$ cat config.mk
export PLATFORM = ihp-sg13g2
export DESIGN_NAME = ps2_kbd_ctrl
export DESIGN_NICKNAME = d
export VERILOG_FILES = /design/src/rtl/ps2_kbd_ctrl.sv
export SDC_FILE = /design/constraint.sdc
export NUM_CORES = 1
export LEC_CHECK = 0
export BUFFER_PORTS_ARGS = -buffer_cell sg13g2_buf_2
export CAP_MARGIN = 30
export CORE_MARGIN = 20
export CORE_UTILIZATION = 30
export CTS_CLUSTER_DIAMETER = 40
export CTS_CLUSTER_SIZE = 8
export DETAILED_ROUTE_END_ITERATION = 8
export HOLD_SLACK_MARGIN = 0.03
export PLACE_DENSITY = 0.5
export SLEW_MARGIN = 20
export SYNTH_ARGS = -nofsm -noshare
export SYNTH_HDL_FRONTEND = slang
export SYNTH_SLANG_ARGS = --single-unit
$ cat constraint.sdc
create_clock -name clk -period 1.8 [get_ports clk]
set_clock_uncertainty 0.15 [all_clocks]
set_input_delay 0.09 -clock clk [delete_from_list [all_inputs] [get_ports clk]]
set_output_delay 0.09 -clock clk [all_outputs]
set_load 0.05 [all_outputs]
$ cat src/rtl/ps2_kbd_ctrl.sv
// PS/2 keyboard receiver with a scan-code byte FIFO and a make/break parser.
// Drives an external combinational scan-code-to-ASCII table and reports the held key.
module ps2_kbd_ctrl #(
  parameter int FIFO_DEPTH = 8,
  parameter int CNT_W      = 8
) (
  input  logic             clk,
  input  logic             clrn,
  input  logic             ps2_clk,
  input  logic             ps2_data,
  input  logic             pause,
  output logic [7:0]       lut_code,
  input  logic [7:0]       lut_ascii,
  output logic             key_valid,
  output logic [7:0]       key_code,
  output logic [7:0]       key_ascii,
  output logic [CNT_W-1:0] key_cnt,
  output logic             overflow,
  output logic             err
);

  localparam int AW = $clog2(FIFO_DEPTH);

  localparam logic [1:0] ST_IDLE = 2'd0;
  localparam logic [1:0] ST_HELD = 2'd1;
  localparam logic [1:0] ST_BRK  = 2'd2;

  localparam logic [7:0] CODE_EXT = 8'hE0;
  localparam logic [7:0] CODE_BRK = 8'hF0;

  logic [2:0]  r_sync;
  logic [9:0]  r_shift;
  logic [3:0]  r_cnt;
  logic [AW:0] r_wr_ptr;
  logic [AW:0] r_rd_ptr;
  logic [7:0]  r_mem [FIFO_DEPTH];
  logic [1:0]  r_state;

  logic       w_fall;
  logic       w_frame_end;
  logic       w_frame_ok;
  logic [7:0] w_rx_byte;
  logic       w_empty;
  logic       w_full;
  logic       w_pop;
  logic       w_wr_en;
  logic       w_drop;
  logic [7:0] w_head;

  // ---------------------------------------------------------------------------
  // ps2_clk synchroniser and falling-edge detect on the two oldest stages
  // ---------------------------------------------------------------------------
  // NOTE: sequential state uses non-blocking assignments so every flop samples
  // the pre-edge value of its neighbours, which is what makes the shift chain work.
  always_ff @(posedge clk or negedge clrn) begin
    if (!clrn) r_sync <= '0;
    else       r_sync <= {r_sync[1:0], ps2_clk};
  end

  assign w_fall = r_sync[2] & ~r_sync[1];

  // ---------------------------------------------------------------------------
  // Frame receiver: start, 8 data LSB first, parity, then stop checked live
  // ---------------------------------------------------------------------------
  assign w_frame_end = w_fall && (r_cnt == 4'd10);
  assign w_rx_byte   = r_shift[8:1];
  assign w_frame_ok  = w_frame_end && !r_shift[0] && ps2_data && (^r_shift[9:1]);

  always_ff @(posedge clk or negedge clrn) begin
    if (!clrn) begin
      r_shift <= '0;
      r_cnt   <= '0;
      err     <= 1'b0;
    end else begin
      err <= w_frame_end && !w_frame_ok;
      if (w_fall) begin
        if (r_cnt == 4'd10) begin
          r_cnt <= '0;
        end else begin
          r_shift <= {ps2_data, r_shift[9:1]};
          r_cnt   <= r_cnt + 4'd1;
        end
      end
    end
  end

  // ---------------------------------------------------------------------------
  // Byte FIFO; the extra pointer bit separates full from empty
  // ---------------------------------------------------------------------------
  assign w_empty = (r_wr_ptr == r_rd_ptr);
  assign w_full  = (r_wr_ptr[AW] != r_rd_ptr[AW]) &&
                   (r_wr_ptr[AW-1:0] == r_rd_ptr[AW-1:0]);
  assign w_pop   = !w_empty && !pause;
  assign w_wr_en = w_frame_ok && (!w_full || w_pop);
  assign w_drop  = w_frame_ok && w_full && !w_pop;
  assign w_head  = r_mem[r_rd_ptr[AW-1:0]];

  assign lut_code = w_empty ? 8'h00 : w_head;

  always_ff @(posedge clk or negedge clrn) begin
    if (!clrn) begin
      r_wr_ptr <= '0;
      r_rd_ptr <= '0;
      overflow <= 1'b0;
    end else begin
      if (w_wr_en) r_wr_ptr <= r_wr_ptr + (AW+1)'(1);
      if (w_pop)   r_rd_ptr <= r_rd_ptr + (AW+1)'(1);
      if (w_drop)  overflow <= 1'b1;
    end
  end

  // NOTE: storage has no reset; the pointers define which entries are valid,
  // so clearing the array would only cost reset fan-out.
  always_ff @(posedge clk) begin
    if (w_wr_en) r_mem[r_wr_ptr[AW-1:0]] <= w_rx_byte;
  end

  // ---------------------------------------------------------------------------
  // Make/break parser, advancing once per popped byte
  // ---------------------------------------------------------------------------
  always_ff @(posedge clk or negedge clrn) begin
    if (!clrn) begin
      r_state   <= ST_IDLE;
      key_valid <= 1'b0;
      key_code  <= '0;
      key_ascii <= '0;
      key_cnt   <= '0;
    end else if (w_pop) begin
      case (r_state)
        ST_IDLE: begin
          if (w_head == CODE_BRK) begin
            r_state <= ST_BRK;
          end else if (w_head != CODE_EXT) begin
            key_code  <= w_head;
            key_ascii <= lut_ascii;
            key_valid <= 1'b1;
            key_cnt   <= key_cnt + CNT_W'(1);
            r_state   <= ST_HELD;
          end
        end
        ST_HELD: begin
          if (w_head == CODE_BRK) begin
            r_state <= ST_BRK;
          end else if (w_head != CODE_EXT && w_head != key_code) begin
            key_code  <= w_head;
            key_ascii <= lut_ascii;
            key_cnt   <= key_cnt + CNT_W'(1);
          end
        end
        ST_BRK: begin
          // Release ends on the first non-prefix byte, whichever key it names.
          if (w_head != CODE_EXT) begin
            key_valid <= 1'b0;
            r_state   <= ST_IDLE;
          end
        end
        default: r_state <= ST_IDLE;
      endcase
    end
  end

endmodule
==> results.json, run 1 <==
{
  "status": "finished, violations left",
  "violations": "negative hold slack, max-fanout violations",
  "wl_metal2_mm": 10.41,
  "worstSetupPathType": "reg -> reg",
  "wl_mm": 19.61,
  "totalPowerFinal_mw": 11.18,
  "r2r-start": "r_rd_ptr[1]$_DFFE_PN0P_",
  "clock_latency_ps": 370,
  "place_area_um2": 11840,
  "route.detailed.wl_per_inst_um": 27.93,
  "ant_nets": 0,
  "hpwl_mm": 14.12,
  "core_um2": 33970,
  "rows": 48,
  "wl_metal3_mm": 9.026,
  "internal-power_mw": 8.429,
  "grt_pass1_vias": 4306,
  "routed-wl-metal4_um": 168,
  "grt_setup_unrepaired": "yes",
  "clkSinkCount": 118,
  "ir_drop_v": 0.02964,
  "die_area_um2": 51760,
  "start_util": 0.3105,
  "ff_latch_area_um2": 5786,
  "timing.final.crit_share": 0.9951,
  "grt_pass1_wl_mm": 29.64,
  "layout.cells.non_filler": 702,
  "drc": 0,
  "antenna-diode-count": 0,
  "globalplace.congestion": 0.4820,
  "first_pass_iters": 4,
  "crit_arrival_ps": 1890,
  "fmax_mhz": 558.3,
  "fillCellCount": 2016,
  "area_delta_synth_final_pct": 31.52,
  "die_h_um": 227.5,
  "worstPathRequired_ps": 1900,
  "drv_slew": 0,
  "die_x_um": 227.5,
  "drv_fanout": 1,
  "postSynthCellCount": 454,
  "vias": 3914,
  "antenna_found_initial": 0,
  "ys_ff_latch": 118,
  "powerDensity_nw_per_um2": 806.3,
  "hold_viol": 1,
  "p_leak_nw": 1365,
  "ioPinCount": 48,
  "track_usage": 0.05101,
  "yosysUniqueCellTypes": 32,
  "fin_crit_ps": 1791,
  "power_switching_mw": 2.754,
  "tns_ps": 0,
  "multiInputGateArea_um2": 4278,
  "yosysSeqAreaShare": 0.5481,
  "numCtsBuffers": 49,
  "setup.worst_path.start_class": "flip-flop",
  "syn_area_um2": 10550,
  "first_iter_violations": 96,
  "startpoint": "r_rd_ptr[1]$_DFFE_PN0P_",
  "dp_cells": 621,
  "holdWs_ps": -212.1,
  "routed_via_density": 5.575,
  "top_layer_used": "Metal4",
  "ys.flop_type": "dfrbpq_1",
  "min_from": "lut_ascii[2]",
  "clock-root-buffer": "buf_8",
  "slew_headroom": 0.9070,
  "clockPowerShare": 0.331,
  "clockBufferDepth": 3,
  "max_slew.worst_pin.slew_ps": 233.3,
  "pwr-share-comb": 0.275,
  "end_kind": "flip-flop",
  "grt_max_degree": 17,
  "portBuffers": 47,
  "setup_viol": 0,
  "p_seq_frac": 0.394,
  "fin_nets": 706,
  "syn_area_per_cell_um2": 23.23,
  "cts_tree": "built",
  "min_path_type": "in -> reg",
  "maxCapViolCount": 0,
  "worstPathMaxFanout": 8,
  "layout-drive-gt1-share": 0.2279,
  "cts_max_level": 5,
  "ctsHoldBuffers": 12,
  "tapCellCount": 0,
  "final_area_um2": 13870,
  "grt-ovfl-total": 0,
  "clk_pin_slew_ps": 20,
  "synth_warnings": 1,
  "swShare": 0.2463
}
[layout by cell type, fill, tap and decap left out, types with 3 or more instances in the layout]
master and n:
dfrbpq_2 3, tiehi 64, nand2_1 24, buf_4 12, nor4_2 5, nor2b_2 4, nor3_2 3, buf_1 61
xor2_1 13, dfrbpq_1 115, nor2b_1 10, mux2_2 4, buf_16 17, inv_1 21, dlygate4sd3_1 12, nand2b_1 16
nand4_1 15, nand3_1 4, buf_8 47, mux2_1 113, and2_1 7, xnor2_1 22, mux4_1 9, buf_2 59
nor3_1 4, nand3b_1 5, o21ai_1 7, nor2_1 10
[cells by family after synthesis]
group / after synthesis / synth area share
XOR/XNOR: 35 / 0.04817
other: 1 / 0.0006881
AND/OR/NAND/NOR: 117 / 0.1037
flip-flops: 118 / 0.5481
multiplexers: 126 / 0.2341
buffers and inverters: 44 / 0.05316
AO/OA/AOI/OAI: 13 / 0.01204
[metal layers]
layer / up-vias / global-route usage
Metal2: 1781 / 0.1216
Metal4: 0 / 0.0004262
Metal1: 2109 / -
Metal3: 24 / 0.08574
Metal5: - / 0
[worst paths after layout]
check | end | slack [ps] | depth (start not counted)
max | key_ascii[7]$_DFFE_PN0P_ | 9 | 9
min | key_ascii[2]$_DFFE_PN0P_ | -210 | 2
max reg2reg | key_ascii[7]$_DFFE_PN0P_ | 9 | 9
min reg2reg | r_sync[1]$_DFF_PN0_ | 40 | 0
max in group asynchronous | r_shift[8]$_DFFE_PN0P_ | 820 | 4
min in group asynchronous | r_sync[2]$_DFF_PN0_ | 140 | 2
[layout make-up]
class,instances,share of cell area
multi-input combinational,291,0.3084
clock inverter,10,0.003924
clock buffer,50,0.1090
tie,64,0.03349
timing repair buffer,158,0.1237
inverter,11,0.004317
sequential,118,0.4171
[repair_timing]
action	4_1_cts	5_1_grt
gates cloned	0	0
endpoints found under the setup margin	32	94
gates resized for setup	14	28
endpoints found under the hold margin	35	1
setup buffers	8	5
pin swaps	8	10
[metrics by stage]
step | hold slack, ps | setup slack, ps | utilization
after floorplan | -27.77 | -23.61 | -
after global placement | 37.05 | -41.54 | 0.3483
after detailed placement | 34.57 | -131.3 | 0.3486
after CTS | -232.2 | -13.92 | 0.4041
after global routing | -237.9 | -100.4 | 0.4084
final | -212.1 | 8.833 | 0.4084
[state kept, by name, indices dropped and copies added, names as in the netlist]
register,cells
r_mem,64
r_shift,10
key_ascii,8
key_cnt,8
key_code,8
r_cnt,4
r_rd_ptr,4
r_wr_ptr,4
r_sync,3
r_state,2
err,1
key_valid,1
overflow,1
[power by group through the flow]
stage / Clock (mW) / Sequential (mW) / Combinational (mW)
2_1_floorplan: 0 / 4.66 / 2.00
3_3_place_gp: 0 / 4.43 / 2.88
3_5_place_dp: 0 / 4.43 / 2.91
4_1_cts: 3.74 / 4.42 / 3.04
5_1_grt: 3.88 / 4.45 / 3.30
6_report: 3.70 / 4.41 / 3.08
[critical path: stages (launching register included)]
cell and delay [ps]:
dfrbpq_2 220, buf_4 130, buf_2 100, mux4_1 250, mux2_1 150, nand4_1 150, nor4_2 160, nor2_2 110
buf_8 110, mux2_1 140
[cell usage after synthesis (all sizes together), types with 2 or more instances]
master	number	area, µm²
nand2	26	188.7
xnor2	22	319.3
xor2	13	188.7
nor4	6	97.98
buf	33	500.8
nand2b	16	145.2
nand3	4	36.29
and2	8	72.58
nand3b	5	63.50
nor3	7	63.50
dfrbpq	118	5781
nor2b	14	127.0
or2	2	18.14
mux4	9	342.9
mux2	117	2126
nor2	12	90.72
a21o	2	25.40
inv	11	59.88
nand4	15	163.3
a21oi	3	27.22
o21ai	7	63.50
(Power assumes the default switching activity.)
==> run 2, diff against run 1 <==
--- a/config.mk
+++ b/config.mk
@@ -12,8 +12,8 @@
 export CTS_CLUSTER_DIAMETER = 40
 export CTS_CLUSTER_SIZE = 8
 export DETAILED_ROUTE_END_ITERATION = 8
-export HOLD_SLACK_MARGIN = 0.03
 export PLACE_DENSITY = 0.5
+export SETUP_SLACK_MARGIN = 0.3
 export SLEW_MARGIN = 20
 export SYNTH_ARGS = -nofsm -noshare
 export SYNTH_HDL_FRONTEND = slang
==> results.json, run 2 (synthesized netlist as in run 1, its figures left out) <==
{
  "place_area_um2": 11630,
  "finalWorstSetupSlack_ps": 24.50,
  "hold_viol": 1,
  "maxCapViolCount": 0,
  "dp_slack_ps": -62.86,
  "largest_reg_flops": 64,
  "swShare": 0.2447,
  "top_layer_used": "Metal4",
  "min_path_type": "in -> reg",
  "final_area_um2": 14120,
  "wl_metal2_mm": 10.83,
  "power_switching_mw": 2.757,
  "antenna-diode-count": 0,
  "setup_viol": 0,
  "clockPowerShare": 0.327,
  "grt_pass1_wl_mm": 30.56,
  "tns_ps": 0,
  "p_leak_nw": 1360,
  "grt-ovfl-total": 0,
  "timing.final.crit_share": 0.9864,
  "drv_fanout": 1,
  "core_um2": 33970,
  "clock-root-buffer": "buf_8",
  "first_pass_iters": 4,
  "powerDensity_nw_per_um2": 797.5,
  "worstPathMaxFanout": 8,
  "layout_common_cells": "mux2_1 (112), dfrbpq_1 (112), tiehi (64)",
  "wl_metal3_mm": 8.936,
  "p_seq_frac": 0.393,
  "slew_headroom": 0.8955,
  "antenna_found_initial": 0,
  "clkSinkCount": 118,
  "die_area_um2": 51760,
  "ant_nets": 0,
  "portBuffers": 47,
  "track_usage": 0.05247,
  "grt_max_degree": 17,
  "ir_drop_v": 0.01488,
  "setup.worst_path.start_class": "flip-flop",
  "die_x_um": 227.5,
  "route.detailed.wl_per_inst_um": 28.14,
  "drv_slew": 0,
  "grt_setup_unrepaired": "yes",
  "clock_latency_ps": 370,
  "internal-power_mw": 8.506,
  "min_from": "lut_ascii[5]",
  "fmax_mhz": 563.2,
  "clockBufferDepth": 3,
  "clk_pin_slew_ps": 20,
  "cts_max_level": 5,
  "tapCellCount": 0,
  "wl_mm": 19.87,
  "rows": 48,
  "vias": 3941,
  "routed_via_density": 5.582,
  "startpoint": "r_rd_ptr[2]$_DFFE_PN0P_",
  "holdWs_ps": -223.8,
  "post-route-util": 0.4158,
  "worstSetupPathType": "reg -> reg",
  "ctsHoldBuffers": 11,
  "first_iter_violations": 118,
  "start_util": 0.3105,
  "globalplace.congestion": 0.4816,
  "worstPathRequired_ps": 1890,
  "violations": "negative hold slack, max-fanout violations",
  "routed-wl-metal4_um": 101,
  "crit_arrival_ps": 1860,
  "fin_crit_ps": 1775,
  "fin_nets": 710,
  "layout-drive-gt1-share": 0.2550,
  "grt_pass1_vias": 4319,
  "cts_tree": "built",
  "drc": 0,
  "area_delta_synth_final_pct": 33.91,
  "hpwl_mm": 13.95,
  "die_h_um": 227.5,
  "pwr-share-comb": 0.280,
  "r2r-start": "r_rd_ptr[2]$_DFFE_PN0P_",
  "ioPinCount": 48,
  "status": "finished, violations left",
  "numCtsBuffers": 49,
  "end_kind": "flip-flop",
  "max_slew.worst_pin.slew_ps": 262.0
}
## run 2: layout make-up
| class | instances | area (µm²) |
|---|---|---|
| clock inverters | 10 | 54.43 |
| clock buffers | 50 | 1511 |
| fillers | 1989 | 19840 |
| tie cells | 64 | 464.5 |
| inverters | 11 | 59.88 |
| flip-flops and latches | 118 | 5792 |
| multi-input cells | 291 | 4311 |
| repair buffers | 162 | 1931 |
## run 2: critical path: stages, from the launching register on
cell      delay, ps
dfrbpq_2        240
buf_8           110
mux2_1          160
mux4_1          220
mux2_1          140
nand4_1         110
nor4_2          150
buf_2           160
or4_1           110
xnor2_1          90
## run 2: through the flow
stage               power, mW  std cells
floorplan               6.666        517
global placement        7.141        598
global route            11.75        706
CTS                     11.21        694
finish                  11.26        706
detailed placement      7.168        598
## run 2: metal layers
layer   GRT usage  vias to the layer above
Metal1          -                     2121
Metal4  0.0002557                        0
Metal3    0.08349                       25
Metal2     0.1314                     1795
Metal5          0                        -
## run 2: power groups by stage
stage | clock [mW] | sequential, mW | combinational (mW)
final | 3.68 | 4.43 | 3.15
after global routing | 3.89 | 4.47 | 3.39
after CTS | 3.74 | 4.43 | 3.04
after detailed placement | 0 | 4.45 | 2.72
after global placement | 0 | 4.45 | 2.69
after floorplan | 0 | 4.66 | 2.00
## run 2: what timing repair did
item,in CTS,in global routing
cloned,0,0
endpoints found under the hold margin,29,1
pin swaps,13,8
gates resized for setup,54,29
setup endpoints to repair,104,104
setup buffers,25,12
## run 2: final timing paths
check	end	slack [ps]	cells after the start
min in group asynchronous	r_cnt[1]$_DFFE_PN0P_	150	2
max in group asynchronous	key_cnt[4]$_DFFE_PN0P_	860	4
hold reg to reg	r_sync[1]$_DFF_PN0_	40	0
setup reg to reg	key_cnt[3]$_DFFE_PN0P_	20	9
setup / recovery	key_cnt[3]$_DFFE_PN0P_	20	9
hold / removal	key_ascii[5]$_DFFE_PN0P_	-220	2
==> run 3, diff against run 2 <==
--- a/config.mk
+++ b/config.mk
@@ -9,12 +9,10 @@
 export CAP_MARGIN = 30
 export CORE_MARGIN = 20
 export CORE_UTILIZATION = 30
-export CTS_CLUSTER_DIAMETER = 40
 export CTS_CLUSTER_SIZE = 8
 export DETAILED_ROUTE_END_ITERATION = 8
 export PLACE_DENSITY = 0.5
 export SETUP_SLACK_MARGIN = 0.3
-export SLEW_MARGIN = 20
 export SYNTH_ARGS = -nofsm -noshare
 export SYNTH_HDL_FRONTEND = slang
 export SYNTH_SLANG_ARGS = --single-unit
==> constraint.sdc (replaced) <==
create_clock -name clk -period 1.8 [get_ports clk]
set_clock_uncertainty 0.15 [all_clocks]
set_input_delay 0.36 -clock clk [delete_from_list [all_inputs] [get_ports clk]]
set_output_delay 0.36 -clock clk [all_outputs]
set_load 0.05 [all_outputs]
==> results.json, run 3 (synthesized netlist as in run 1, its figures left out) <==
{
  "wl_mm": 20.73,
  "layout-drive-gt1-share": 0.2708,
  "fillCellCount": 1992,
  "setup_viol": 35,
  "cp_num_buf_inv": 6,
  "fmax_mhz": 480.3,
  "layout.cells.non_filler": 746,
  "vias": 4125,
  "maxCapViolCount": 0,
  "multiInputGateArea_um2": 4360,
  "p_leak_nw": 1331,
  "slew_headroom": 0.9004,
  "clkSinkCount": 118,
  "powerDensity_nw_per_um2": 798.3,
  "crit_arrival_ps": 1570,
  "worstSetupPathType": "reg -> out",
  "area_delta_synth_final_pct": 38.60,
  "status": "finished, violations left",
  "track_usage": 0.05430,
  "fin_nets": 750,
  "clock_latency_ps": 380,
  "final_common_cell": "mux2_1",
  "antenna-diode-count": 0,
  "first_pass_iters": 5,
  "grt-ovfl-total": 0,
  "crit_chain": "buf_1, buf_2, buf_8, buf_16, mux2_1, mux4_1, buf_2, nor2b_2, buf_8",
  "tapCellCount": 0,
  "grt_use_metal2": 0.1350,
  "drv_fanout": 1,
  "cts_max_level": 5,
  "grt_max_degree": 17,
  "ant_nets": 0,
  "hold_viol": 0,
  "violations": "max-fanout violations, negative setup slack",
  "layout_common_cells": "mux2_1 (114), dfrbpq_1 (111), buf_1 (94)",
  "grt_setup_unrepaired": "yes",
  "globalplace.congestion": 0.4787,
  "antenna_found_initial": 0,
  "clock-root-buffer": "buf_8",
  "clk_pin_slew_ps": 20,
  "route.detailed.wl_per_inst_um": 27.79,
  "end_kind": "primary output",
  "portBuffers": 47,
  "cts_tree": "built",
  "timing.final.crit_share": 1.157,
  "totalPowerFinal_mw": 11.67,
  "die_x_um": 227.5,
  "use_metal4": 0,
  "hpwl_mm": 14.06,
  "setup.worst_path.start_class": "flip-flop",
  "ir_drop_v": 0.008636,
  "ff_latch_area_um2": 5793,
  "clockBufferDepth": 3,
  "finalWorstSetupSlack_ps": -281.9,
  "numCtsBuffers": 49,
  "worstPathMaxFanout": 5,
  "drc": 0,
  "min_path_type": "in -> reg",
  "routed_via_density": 5.529,
  "die_h_um": 227.5,
  "crit_path_top_delay_cell": "mux4_1",
  "start_util": 0.3105,
  "grt_pass1_vias": 4518,
  "largest_reg_flops": 64,
  "worstPathRequired_ps": 1290,
  "die_area_um2": 51760,
  "drv_slew": 0,
  "rows": 48,
  "fin_crit_ps": 2082,
  "globalRoutemetal3Util": 0.08734,
  "dp_cells": 605,
  "grt_pass1_wl_mm": 31.22,
  "slowest_delay_ps": 230,
  "ioPinCount": 48,
  "top_usage_layer": "Metal2",
  "first_iter_violations": 165,
  "max_slew.worst_pin.slew_ps": 249.6,
  "core_um2": 33970,
  "crit_family": "buffers and inverters"
}
run 3: timing repair:
item	in CTS	in global routing
setup buffers	58	20
gates cloned	0	0
setup endpoints to repair	103	104
gates resized for setup	79	29
endpoints found under the hold margin	1	2
hold buffers	1	2
pin swaps	12	13
run 3: area by class of cell:
cell class / instances / area share
clock buffers: 50 / 0.1034
clock inverters: 10 / 0.003723
inverters: 11 / 0.004096
multi-input cells: 291 / 0.2983
flip-flops and latches: 118 / 0.3963
tie cells: 64 / 0.03177
repair buffers: 202 / 0.1625
run 3: final timing paths:
check	start	to	slack [ps]	depth (start not counted)
worst min register to register	r_sync[0]$_DFF_PN0_	r_sync[1]$_DFF_PN0_	40	0
worst min-delay path	lut_ascii[4]	key_ascii[4]$_DFFE_PN0P_	30	2
min in group asynchronous	clrn	r_shift[5]$_DFFE_PN0P_	100	1
worst max register to register	r_rd_ptr[2]$_DFFE_PN0P_	key_code[7]$_DFFE_PN0P_	-280	19
worst max-delay path	r_rd_ptr[2]$_DFFE_PN0P_	lut_code[6]	-280	9
max in group asynchronous	clrn	key_code[2]$_DFFE_PN0P_	990	3
run 3: where the power goes:
group	total (mW)	switching, mW	internal [mW]
sequential	4.43	0.236	4.20
clock	3.68	1.02	2.65
combinational	3.56	1.61	1.94
run 3: layer usage:
metal	routed length, µm	vias up
Metal1	-	2193
Metal2	11370	1895
Metal3	9176	37
Metal4	189	0
Metal5	0	-
run 3: through the flow:
stage	setup slack [ps]	setup TNS [ps]	area [µm²]	util	hold WS (ps)
6_report	-281.9	-5719	14620	0.4304	34.84
5_1_grt	-384.2	-10400	14620	0.4304	3.189
4_1_cts	-229.0	-4158	14250	0.4195	12.33
3_5_place_dp	-33.66	-345.1	11670	0.3437	42.02
3_3_place_gp	-13.13	-105.6	11670	0.3437	39.65
2_1_floorplan	-23.11	-207.2	11060	-	33.58
